**src/rtl/alu_exec_unit.sv**
```systemverilog
// Execute-stage ALU for the single-cycle MIPS core: funct decode, 32-bit ALU with
// flags and a parallel branch-target adder, all results registered behind en.
module alu_exec_unit (
  input  logic        clk,
  input  logic        reset,
  input  logic        en,
  input  logic [5:0]  alu_op,
  input  logic [31:0] a,
  input  logic [31:0] b,
  input  logic        cin,
  input  logic [31:0] br_base,
  input  logic [31:0] br_off,
  output logic [3:0]  alu_ctl,
  output logic [31:0] alu_res,
  output logic        zero,
  output logic        ovf,
  output logic        cout,
  output logic [31:0] br_sum
);

  localparam int unsigned DW = 32;
  localparam int unsigned CW = 4;

  typedef enum logic [CW-1:0] {
    CTL_AND  = 4'b0000,
    CTL_OR   = 4'b0001,
    CTL_ADD  = 4'b0010,
    CTL_ADDU = 4'b0011,
    CTL_XOR  = 4'b0100,
    CTL_SUB  = 4'b0110,
    CTL_SLT  = 4'b0111,
    CTL_SUBU = 4'b1000,
    CTL_NOR  = 4'b1100
  } ctl_e;

  ctl_e          ctl_c;
  logic [DW:0]   sum_add_c;
  logic [DW:0]   sum_sub_c;
  logic          ovf_add_c;
  logic          ovf_sub_c;
  logic [DW-1:0] res_c;
  logic          ovf_c;
  logic          cout_c;

  // Funct decode; unrecognised codes fall back to ADD.
  always_comb begin
    ctl_c = CTL_ADD;
    case (alu_op)
      6'h20:   ctl_c = CTL_ADD;
      6'h21:   ctl_c = CTL_ADDU;
      6'h22:   ctl_c = CTL_SUB;
      6'h23:   ctl_c = CTL_SUBU;
      6'h24:   ctl_c = CTL_AND;
      6'h25:   ctl_c = CTL_OR;
      6'h26:   ctl_c = CTL_XOR;
      6'h27:   ctl_c = CTL_NOR;
      6'h2A:   ctl_c = CTL_SLT;
      default: ctl_c = CTL_ADD;
    endcase
  end

  // Shared adders; subtraction is a + ~b + 1 so carry-out means no borrow.
  always_comb begin
    sum_add_c = {1'b0, a} + {1'b0, b} + (DW + 1)'(cin);
    sum_sub_c = {1'b0, a} + {1'b0, ~b} + (DW + 1)'(1);
    ovf_add_c = (a[DW-1] == b[DW-1]) && (sum_add_c[DW-1] != a[DW-1]);
    ovf_sub_c = (a[DW-1] != b[DW-1]) && (sum_sub_c[DW-1] != a[DW-1]);
  end

  always_comb begin
    res_c  = '0;
    ovf_c  = 1'b0;
    cout_c = 1'b0;
    case (ctl_c)
      CTL_ADD: begin
        res_c  = sum_add_c[DW-1:0];
        cout_c = sum_add_c[DW];
        ovf_c  = ovf_add_c;
      end
      CTL_ADDU: begin
        res_c  = sum_add_c[DW-1:0];
        cout_c = sum_add_c[DW];
      end
      CTL_SUB: begin
        res_c  = sum_sub_c[DW-1:0];
        cout_c = sum_sub_c[DW];
        ovf_c  = ovf_sub_c;
      end
      CTL_SUBU: begin
        res_c  = sum_sub_c[DW-1:0];
        cout_c = sum_sub_c[DW];
      end
      CTL_AND: res_c = a & b;
      CTL_OR:  res_c = a | b;
      CTL_XOR: res_c = a ^ b;
      CTL_NOR: res_c = ~(a | b);
      // Signed less-than survives overflow of a-b by flipping the sign bit.
      CTL_SLT: res_c = {{(DW - 1){1'b0}}, sum_sub_c[DW-1] ^ ovf_sub_c};
      default: res_c = '0;
    endcase
  end

  always_ff @(posedge clk or negedge reset) begin
    if (!reset) begin
      alu_ctl <= '0;
      alu_res <= '0;
      zero    <= 1'b0;
      ovf     <= 1'b0;
      cout    <= 1'b0;
      br_sum  <= '0;
    end else if (en) begin
      alu_ctl <= ctl_c;
      alu_res <= res_c;
      zero    <= (res_c == '0);
      ovf     <= ovf_c;
      cout    <= cout_c;
      br_sum  <= br_base + br_off;
    end
  end

endmodule

```
**config.mk**
```make
export PLATFORM = ihp-sg13g2
export DESIGN_NAME = alu_exec_unit
export DESIGN_NICKNAME = d
export VERILOG_FILES = /design/src/rtl/alu_exec_unit.sv
export SDC_FILE = /design/constraint.sdc
export NUM_CORES = 1
export LEC_CHECK = 0
export BUFFER_PORTS_ARGS = -buffer_cell sg13g2_buf_2
export CORE_ASPECT_RATIO = 1.2
export CORE_UTILIZATION = 30
export CTS_BUF_LIST = sg13g2_buf_4
export DETAILED_ROUTE_END_ITERATION = 7
export PLACE_DENSITY = 0.51
export SETUP_SLACK_MARGIN = 0.2
export SLEW_MARGIN = 20
export SYNTH_ARGS = -nofsm -noshare
export SYNTH_HDL_FRONTEND = slang
export SYNTH_SLANG_ARGS = --single-unit
```
**constraint.sdc**
```tcl
create_clock -name clk -period 2.3 [get_ports clk]
set_input_delay 0.115 -clock clk [delete_from_list [all_inputs] [get_ports clk]]
set_output_delay 0.115 -clock clk [all_outputs]
set_load 0.005 [all_outputs]
```
# After elaboration in Yosys (flattened, before gate mapping)
# Cells that the tools add are included.
# totals
regBits,71
input_bits,138
out_inout_bits,71
elab_cells,47
# classes
add_sub_neg,5
eq_ne,20
n_mux,4
bitwise,6
reduce_logical,6
# op_table
op,n
$pmux 32 s7,1
$add 32x32->33,2
$not 32->32,2
$eq 6x6->1 const B,8
$add 33x1->33,1
$add 33x1->33 const B,1
$add 32x32->32,1
$and 32x32->32,1
$logic_not 32->1,1
$or 32x32->32,1
$pmux 4 s8,1
$xor 32x32->32,1
$eq 4x3->1 const B,3
$eq 4x2->1 const B,2
$eq 4x4->1 const B,2
$eq 4x1->1 const B,1
$logic_not 4->1,1
$pmux 1 s2,2
$reduce_or 2->1,2
$ne 1x1->1,3
$logic_and 1x1->1,2
$eq 1x1->1,1
$xor 1x1->1,1

# Longest topological paths before layout
# Gate-level depths: netlist (run 1).
# logic_depth
depth_word,8
ltp_mapped,22
mapped_depth_nobuf,15

# Worst setup path after synthesis (run 1)
# Ideal clock, no wire load.
# synth_timing
path_kind,input to register
from,input a[1]
to,register alu_res[31]
setup_ps,122
arrival_ps,2370
required_ps,2178
path_slack_ps,-192
stages,18
cell_sequence,buf_4 > inv_1 > a221oi_1 > or4_1 > nand4_1 > buf_2 > nand2_2 > a221oi_1 > nor3_1 > nor4_1 > or4_1 > a21o_1 > buf_4 > o21ai_1 > mux2_1 > nor4_2 > nand4_1 > mux2_1
# synth_via
elab_chain_len,3
word_cells_on_any_way,5
# synth_lines
element,line,text
from (decl),8,"input logic [31:0] a,"
"$add 32x32->33, on equally long branches","64, 65",
"$add 33x1->33, on equally long branches","64, 65",
$pmux 32 s7 (*),74,case (ctl_c)
to (signal assigned),113,alu_res <= res_c;
to (decl),14,"output logic [31:0] alu_res,"
# Mark *: on every way between the ends. The rest lies on a longest branch, timed or not.
# A chain may end at the register's enable or synchronous reset.

# Final worst setup path (run 1)
# layout_timing
from,input b[0]
to,register alu_res[8]
# layout_via
elab_chain_len,4
word_cells_on_any_way,6
# layout_lines
element,line,text
from (decl),9,"input logic [31:0] b,"
$not 32->32,65,"sum_sub_c = {1'b0, a} + {1'b0, ~b} + (DW + 1)'(1);"
$add 32x32->33,65,
$add 33x1->33,65,
$pmux 32 s7 (*),74,
# Marks and branches as above.

==> impl_metrics.ini, run 1 <==
[outcome]
status = finished, violations left
violations = max-fanout violations, negative setup slack

[clocking]
cts_root_buf = buf_4
cts_max_level = 4
path_clk_slew_ns = 0.06
numCtsBuffers = 17
clock_latency_ns = 0.32
cts_tree = built
cts_sinks = 71
clk_path_buf_depth = 2

[final_layout]
nets = 2296
drive_above_1_share_pct = 15.3
utilization_pct = 38.3
fin_area_sq_um = 23200
n_antenna_cell = 0
num-fill-cells = 4179
area_growth_pct = 25.9

[route]
routedWlPerCell_microns = 25.3
drt_iter0_drc = 707
drt-pass1-iter-count = 6
drc = 0
via_per_inst = 5.90
final_antenna_net_count = 0
route.vias.total = 12767
routed_wl_microns = 54800

[timing]
fmax_mhz = 407
fin_crit_ns = 2.46
maxSlewHeadroom_pct = 87.3
rsz0062_at_grt = true
hold_slack_ns = 0.0649
final_hold_viol_count = 0
finalSetupViolCount = 5
drv_fanout = 1
slew_viol_final = 0
worst_pin_slew_ns = 0.319
setup_ws_ns = -0.157
clock_skew_ns = 0
timing.final.crit_share_pct = 107

[min_path]
min_to = ovf$_DFFE_PN0P_
min_path_cells = 5
min-delay-start = a[31]
hold_class = in -> reg

[grt]
grt_max_degree = 17
first_global_vias = 12587
antenna_found_initial = 0
grt_overflow = 0
grt_first_pass_wirelength_microns = 83600
groute.usage.overall_pct = 8.85

[placed_design]
gp_congestion = 0.502
dpl_cell_area_sq_um = 22100
pre_cts_ws_ns = -0.557
numPortBuffers = 208
place_hpwl_microns = 45700

[power]
ir_worst_vdd_mv = 5.90
power_uw = 4500
p_leak_uw = 2.41
p_per_area_nw_per_um2 = 194

[critical_path]
critPathKind = in -> reg
worst_ep_arrival_time_ns = 2.66
rrSetupSlack_ns = 1.82
critPathMaxFanout = 4
start_kind = input port
rr_worst_depth = 1
r2r-start = alu_res[10]$_DFFE_PN0P_
reg2reg_to = alu_res[10]$_DFFE_PN0P_
required_ns = 2.51
cp-end-kind = flop

[die]
die_h_microns = 307
die_w_microns = 261
rows = 71
core_sq_um = 60700
io_pins = 209
n_tap_cell = 0
die_area_sq_um = 80200
initial_core_util_pct = 30.4

[synthesis]
synth_top_area_share_pct = 18.8
seq_area_frac_synth_pct = 18.8
syn_nets = 1739
ys.flop_type = dfrbpq_1
netlist_area_sq_um = 18500
synthCells = 1601
yosysWarnings = 1
syn_avg_cell_area_sq_um = 11.5
synth.area.top_cells = dfrbpq_1, a21oi_1, nor2_1
netlist.top_cell.by_area = dfrbpq_1
ys_ff_latch = 71
synth.distinct_cells = 38

[flow_run]
cap_violations = 0
-- metal layers --
metal / wire [microns] / part of all wire (%) / vias to the layer above / GRT usage, %
Metal2: 28500 / 52 / 5733 / 22.2
Metal5: 0 / 0 / - / 0
Metal4: 3030 / 5.5 / 0 / 0.502
Metal1: - / - / 6654 / -
Metal3: 23300 / 42 / 380 / 13.6
-- how the worst max path moves through the flow --
stage,startpoint,to,slack (ns),cells after the start
floorplan,b[1],alu_res[31]$_DFFE_PN0P_,-0.08,18
global placement,b[0],zero$_DFFE_PN0P_,-0.43,16
detailed placement,a[0],zero$_DFFE_PN0P_,-0.56,17
CTS,a[0],zero$_DFFE_PN0P_,-0.07,21
global route,b[0],alu_res[8]$_DFFE_PN0P_,-0.27,27
finish,b[0],alu_res[8]$_DFFE_PN0P_,-0.16,27
-- final cells by class --
type | instances | area (sq um) | area share, %
inverter | 59 | 323 | 1.39
multi-input combinational | 1272 | 13000 | 56.0
clock inverter | 9 | 49.0 | 0.211
sequential | 71 | 3480 | 15.0
timing repair buffer | 737 | 6130 | 26.4
clock buffer | 17 | 247 | 1.06
-- Yosys cell counts, drive strengths merged (10+ instances only) --
library cell,number
and3,14
buf,199
nand4,29
a22oi,51
o21ai,135
a21o,29
nand2b,43
nor2,202
nand2,124
xnor2,91
a221oi,42
or2,31
xor2,33
nor2b,36
nand3,64
and2,27
dfrbpq,71
a21oi,173
inv,59
or3,10
mux2,40
nor4,23
and4,11
nor3,50
-- where the power goes --
| group | switching (uW) | internal, uW | total, uW |
|---|---|---|---|
| clock network | 374 | 282 | 658 |
| logic | 953 | 880 | 1830 |
| registers | 82.9 | 1930 | 2010 |
| total | 1410 | 3090 | 4500 |
-- metrics by stage --
| stage | instances | setup TNS [ns] |
|---|---|---|
| final | 2165 | -0.325 |
| after global placement | 2067 | -2.76 |
| after CTS | 2139 | -0.121 |
| after global routing | 2165 | -1.67 |
| after detailed placement | 2067 | -3.38 |
| after floorplan | 1601 | -0.212 |
-- critical path, stage by stage --
cell,delay (ns)
buf_2,0.08
o21ai_1,0.15
a221oi_1,0.12
or4_1,0.25
buf_1,0.09
and3_1,0.07
o21ai_1,0.13
mux2_1,0.19
a221oi_1,0.20
buf_1,0.11
buf_1,0.08
buf_1,0.08
buf_1,0.06
buf_1,0.07
buf_1,0.07
buf_1,0.07
buf_1,0.06
buf_1,0.06
buf_1,0.06
buf_1,0.06
buf_1,0.06
buf_1,0.08
buf_1,0.07
buf_1,0.06
buf_1,0.07
buf_1,0.08
a21oi_1,0.06
-- cell families (layout without fill, tap and decap cells) --
kind of cell / Yosys count / after routing / share of synthesized area (%)
buf+inv: 258 / 822 / 11.7
mux: 40 / 40 / 3.93
compound gates: 430 / 430 / 23.5
flops: 71 / 71 / 18.8
xor+xnor: 124 / 124 / 9.75
simple gates: 678 / 678 / 32.3
-- flip-flops by register name (all words and copies together) (netlist names) --
| register | count |
|---|---|
| ovf | 1 |
| br_sum | 32 |
| zero | 1 |
| cout | 1 |
| alu_ctl | 4 |
| alu_res | 32 |
-- timing repair --
item                                    4_1_cts  5_1_grt
endpoints found under the setup margin        8       15
cloned                                        0        0
setup buffers                                45       25
pin swaps                                    47       41
resized for setup                            29       13
hold endpoints to repair                      1        3
hold buffers                                  1        1
-- cell usage in the layout (no fill, tap or decap), types with 10 or more instances in the layout --
cell type / netlist / routed
buf_1: 135 / 467
a221oi_1: 42 / 42
nand3_1: 64 / 64
nor2_1: 200 / 198
a21oi_1: 172 / 164
nor2b_1: 36 / 32
inv_1: 59 / 67
and4_1: 11 / 11
xnor2_1: 91 / 91
or3_1: 10 / 10
o21ai_1: 135 / 135
nor4_2: 6 / 14
dfrbpq_1: 71 / 71
or2_1: 30 / 30
nand4_1: 29 / 29
xor2_1: 33 / 33
nand2_1: 122 / 122
buf_4: 19 / 27
buf_2: 34 / 244
a21o_1: 28 / 28
and3_1: 14 / 13
mux2_1: 40 / 40
buf_8: 10 / 13
nand2b_1: 42 / 42
nor3_1: 48 / 42
a22oi_1: 51 / 51
and2_1: 27 / 26
(Power assumes the default switching activity.)
==> inputs of run 2 (changes only) <==
--- a/config.mk
+++ b/config.mk
@@ -16,3 +16,4 @@
 export SYNTH_ARGS = -nofsm -noshare
 export SYNTH_HDL_FRONTEND = slang
 export SYNTH_SLANG_ARGS = --single-unit
+export TNS_END_PERCENT = 10
==> run 2 against run 1 <==
  * Worst hold slack better by 0.046 ns
  * Maximum frequency is 2.5% lower
  * Via count is 0.46% higher
  * Cell count is 1.3% lower
  * Sequential share of layout area is 0.12 points higher
  * Routed wire length is 0.69% higher
  * The flow still finishes with violations (max-fanout violations, negative setup slack)
  * Final area is 0.77% lower
  * Die area stayed put
  * Clock skew stayed put
  * Utilization is 0.30 points lower
  * Largest power group unchanged
  * Non-clock buffer count is 29 lower
==> impl_metrics.ini, run 2 (synthesized netlist as in run 1, its figures left out) <==
[critical_path]
critPathMaxFanout = 3
rr_worst_depth = 2
reg2reg_to = alu_ctl[0]$_DFFE_PN0P_
start_kind = input port
cp-end-kind = flop
required_ns = 2.46
r2r-start = alu_ctl[0]$_DFFE_PN0P_
critPathKind = in -> reg
rrSetupSlack_ns = 1.83
worst_ep_arrival_time_ns = 2.68
crit_start = cin
crit_end = zero$_DFFE_PN0P_

[route]
via_per_inst = 6.00
drt_iter0_drc = 740
final_antenna_net_count = 0
route.vias.total = 12826
drc = 0
drt-pass1-iter-count = 5
routed_wl_microns = 55200
routedWlPerCell_microns = 25.8

[power]
ir_worst_vdd_mv = 6.29
p_comb_share_pct = 40.1
intPower_uw = 3070
p_leak_uw = 2.42
switching_share_pct = 31.4
p_sw_uw = 1400
p_per_area_nw_per_um2 = 194
p_seq_share_pct = 45.0
p_clk_share_pct = 15.0

[final_layout]
area_growth_pct = 24.9
mostFrequentLayoutCells = buf_1, buf_2, nor2_1, a21oi_1, o21ai_1
layout.cells.non_filler = 2136
top_regs = alu_res x32, br_sum x32, alu_ctl x4
nets = 2267
utilization_pct = 38.0
num-fill-cells = 4181
n_antenna_cell = 0
final_common_cell = buf_1
drive_above_1_share_pct = 15.7

[flow_run]
cap_violations = 0

[clocking]
cts_max_level = 4
clock_latency_ns = 0.30
cts_tree = built
cts_sinks = 71
cts_root_buf = buf_4
path_clk_slew_ns = 0.05
numCtsBuffers = 17
clk_path_buf_depth = 2

[outcome]
violations = max-fanout violations, negative setup slack
status = finished, violations left

[die]
initial_core_util_pct = 30.4
n_tap_cell = 0
core_sq_um = 60700
die_h_microns = 307
die_area_sq_um = 80200
io_pins = 209
die_w_microns = 261
rows = 71

[timing]
drv_fanout = 1
fin_crit_ns = 2.52
clock_skew_ns = 0
hold_slack_ns = 0.111
worst_pin_slew_ns = 0.306
finalSetupViolCount = 3
rsz0062_at_grt = true
slew_viol_final = 0
setup_ws_ns = -0.221
timing.final.crit_share_pct = 110
fmax_mhz = 397
maxSlewHeadroom_pct = 87.8
final_hold_viol_count = 0

[grt]
globalRoute.busiestLayer = Metal2
grt_overflow = 0
use_metal3_pct = 13.6
metal2_usage_pct = 22.4
grt_max_degree = 17
antenna_found_initial = 0
grt_first_pass_wirelength_microns = 82900
groute.usage.overall_pct = 8.80
metal4_usage_pct = 0.205
first_global_vias = 12429

[placed_design]
gp_congestion = 0.514
pre_cts_ws_ns = -0.616
placed_cells = 2092
place_hpwl_microns = 46600
numPortBuffers = 208

[min_path]
min-delay-start = br_off[30]
hold_class = in -> reg
[run 2: cell types whose count changed in the layout (fill, tap and decap cells not counted), sizes merged]
cell / delta
buf: -28
dlygate4sd3: -1
[run 2: power by group through the flow]
stage	registers, uW	logic [uW]	clock network (uW)
after floorplan	2010	1030	0
after global placement	2040	1730	0
after detailed placement	2040	1750	0
after CTS	2020	1770	702
after global routing	2030	1990	761
final	2010	1790	670
[run 2: layout make-up]
class,instances,area [sq um],area share (%)
Multi-Input combinational cell,1272,13000,56.2
Sequential cell,71,3480,15.1
Clock buffer,17,247,1.07
Clock inverter,9,49.0,0.212
Inverter,59,325,1.41
Timing Repair Buffer,708,6000,26.0
[run 2: through the flow]
step | TNS, ns | power, uW | instance area, sq um
global route | -1.22 | 4780 | 23100
detailed placement | -4.58 | 3780 | 22300
global placement | -3.94 | 3770 | 22300
finish | -0.305 | 4470 | 23100
CTS | -0.172 | 4490 | 22800
floorplan | -0.221 | 3050 | 18500
[run 2: what timing repair did]
action | 4_1_cts | 5_1_grt
setup endpoints to repair | 9 | 17
setup buffers | 9 | 8
hold endpoints to repair | 1 | 0
pin swaps | 24 | 44
hold buffers | 1 | 0
resized for setup | 15 | 30
[run 2: layer usage]
layer   vias to the layer above  share of wire, %  wire length [microns]
Metal2                     5847                52                  28900
Metal3                      360                43                  23800
Metal4                        0               4.5                   2510
Metal1                     6619                 -                      -
Metal5                        -                 0                      0
[run 2: worst max-delay path, cell delays in order]
cell      delay (ns)
buf_16          0.06
o21ai_1         0.15
a221oi_1        0.13
or4_1           0.26
and3_1          0.11
o21ai_1         0.13
mux2_1          0.19
a221oi_1        0.19
and4_1          0.18
and4_1          0.18
nand3_1         0.13
nor4_2          0.18
buf_2           0.12
and4_1          0.16
and4_1          0.15
nand4_1         0.13
o21ai_1         0.11
[run 2: how the worst min path moves through the flow]
stage | cells past startpoint | slack (ns) | to
2_1_floorplan | 0 | 0.21 | alu_ctl[0]$_DFFE_PN0P_
3_3_place_gp | 2 | 0.28 | br_sum[5]$_DFFE_PN0P_
3_5_place_dp | 2 | 0.28 | br_sum[5]$_DFFE_PN0P_
4_1_cts | 4 | 0.08 | br_sum[30]$_DFFE_PN0P_
5_1_grt | 4 | 0.08 | br_sum[30]$_DFFE_PN0P_
6_report | 4 | 0.11 | br_sum[30]$_DFFE_PN0P_
==> inputs of run 3 (changes only) <==
--- a/config.mk
+++ b/config.mk
@@ -5,10 +5,10 @@
 export SDC_FILE = /design/constraint.sdc
 export NUM_CORES = 1
 export LEC_CHECK = 0
+export ABC_CLOCK_PERIOD_IN_PS = 2300
 export BUFFER_PORTS_ARGS = -buffer_cell sg13g2_buf_2
 export CORE_ASPECT_RATIO = 1.2
 export CORE_UTILIZATION = 30
-export CTS_BUF_LIST = sg13g2_buf_4
 export DETAILED_ROUTE_END_ITERATION = 7
 export PLACE_DENSITY = 0.51
 export SETUP_SLACK_MARGIN = 0.2
==> run 3 against run 2 <==
  * Sequential share of layout area decreased by 0.30 points
  * Clock power grew 140%
  * Via count shrank 0.60%
  * Clock skew unchanged
  * The run still ends with max-fanout violations, negative setup slack unresolved
  * Final area grew 2.0%
  * Worst setup slack worse by 0.0030 ns
==> impl_metrics.ini, run 3 (synthesized netlist as in run 1, its figures left out) <==
[timing]
fmax_mhz = 396
worst_pin_slew_ns = 0.310
hold_slack_ns = 0.119
finalSetupViolCount = 5
setup_ws_ns = -0.224
fin_crit_ns = 2.52
timing.final.crit_share_pct = 110
slew_viol_final = 0
drv_fanout = 1
clock_skew_ns = 0
final_hold_viol_count = 0
rsz0062_at_grt = true
maxSlewHeadroom_pct = 87.6

[critical_path]
cp_top_family = simple AND/OR/NAND/NOR gates
rr_worst_depth = 2
slowest_stage = or4_1
reg2reg_to = alu_ctl[0]$_DFFE_PN0P_
required_ns = 2.46
worst_ep_arrival_time_ns = 2.69
start_kind = input port
r2r-start = alu_ctl[0]$_DFFE_PN0P_
cp-end-kind = flop
crit_path_frequent_cell = and4_1
cp_cell_sequence = buf_16 > o21ai_1 > a221oi_1 > or4_1 > and3_1 > o21ai_1 > mux2_1 > a221oi_1 > and4_1 > and4_1 > nand3_1 > nor4_2 > buf_2 > and4_1 > and4_1 > nand4_1 > o21ai_1
rrSetupSlack_ns = 1.84
slowest_delay_ns = 0.25
critPathMaxFanout = 3
critPathKind = in -> reg
critical_path_buf_inv_count = 2

[final_layout]
multiInputGateArea_sq_um = 13000
nets = 2267
layout.cells.non_filler = 2136
drive_above_1_share_pct = 15.7
area_growth_pct = 27.5
mostFrequentLayoutCells = buf_1, buf_2, nor2_1, a21oi_1, o21ai_1
top_regs = alu_res x32, br_sum x32, alu_ctl x4
num-fill-cells = 4137
n_antenna_cell = 0
final_common_cell = buf_1
utilization_pct = 38.8
regArea_sq_um = 3480

[placed_design]
gp_congestion = 0.514
place_hpwl_microns = 46600
pre_cts_ws_ns = -0.616
placed_cells = 2092
numPortBuffers = 208

[grt]
antenna_found_initial = 0
grt_overflow = 0
grt_first_pass_wirelength_microns = 83000
groute.usage.overall_pct = 8.82
first_global_vias = 12440
grt_max_degree = 17

[route]
routedWlPerCell_microns = 25.8
final_antenna_net_count = 0
via_per_inst = 5.97
route.vias.total = 12749
drt-pass1-iter-count = 5
routed_wl_microns = 55100
drc = 0
drt_iter0_drc = 687

[flow_run]
cap_violations = 0

[power]
p_leak_uw = 2.41
ir_worst_vdd_mv = 7.29
p_per_area_nw_per_um2 = 229
power_uw = 5390

[outcome]
violations = max-fanout violations, negative setup slack
status = finished, violations left

[die]
initial_core_util_pct = 30.4
n_tap_cell = 0
rows = 71
core_sq_um = 60700
die_area_sq_um = 80200
die_w_microns = 261
die_h_microns = 307
io_pins = 209

[min_path]
min_path_cells = 4
hold_class = in -> reg
min_to = br_sum[12]$_DFFE_PN0P_
min-delay-start = br_base[12]

[clocking]
cts_tree = built
cts_sinks = 71
clk_path_buf_depth = 2
path_clk_slew_ns = 0.03
clock_latency_ns = 0.31
cts_root_buf = buf_8
cts_max_level = 4
numCtsBuffers = 17
## run 3: changes by cell type in the layout (fill, tap and decap cells not counted), moves of 2 or more
cell    change
buf_1       -2
buf_16     +15
buf_4      -16
buf_2       +2
## run 3: timing repair
action | 4_1_cts | 5_1_grt
setup buffers | 9 | 8
gates cloned | 0 | 0
pin swaps | 18 | 50
endpoints found under the setup margin | 10 | 19
hold buffers | 1 | 0
hold endpoints to repair | 1 | 0
gates resized for setup | 10 | 34
## run 3: layout make-up
type,count,share of cell area [%]
clock buffer,17,3.18
sequential,71,14.8
timing repair buffer,708,25.4
multi-input combinational,1272,55.1
inverter,59,1.37
clock inverter,9,0.208
## run 3: worst register-to-register path, stage by stage (launching register included)
cell,delay [ns]
dfrbpq_1,0.21
inv_1,0.06
o21ai_1,0.07
## run 3: metrics by stage
stage                     TNS (ns)  area [sq um]
final                       -0.356         23500
after detailed placement     -4.58         22300
after global routing         -1.79         23500
after CTS                   -0.248         23300
after floorplan             -0.221         18500
after global placement       -3.94         22300
## run 3: metal layers
layer   global-route usage [%]  part of all wire (%)  wire length (microns)
Metal5                       0                0.0018                      1
Metal4                   0.248                   4.7                   2570
Metal3                    13.6                    43                  23600
Metal2                    22.4                    53                  29000
## run 3: how the worst max path moves through the flow
stage	from	end	cells past startpoint	slack (ns)
2_1_floorplan	a[0]	zero$_DFFE_PN0P_	21	-0.08
3_3_place_gp	a[1]	zero$_DFFE_PN0P_	18	-0.52
3_5_place_dp	a[1]	zero$_DFFE_PN0P_	18	-0.62
4_1_cts	b[0]	zero$_DFFE_PN0P_	17	-0.17
5_1_grt	cin	zero$_DFFE_PN0P_	18	-0.40
6_report	cin	zero$_DFFE_PN0P_	17	-0.22
## run 3: power breakdown
group | switching (uW) | internal [uW] | total (uW)
clock network | 522 | 1050 | 1580
registers | 86.7 | 1930 | 2020
logic | 932 | 860 | 1790
total | 1540 | 3850 | 5390
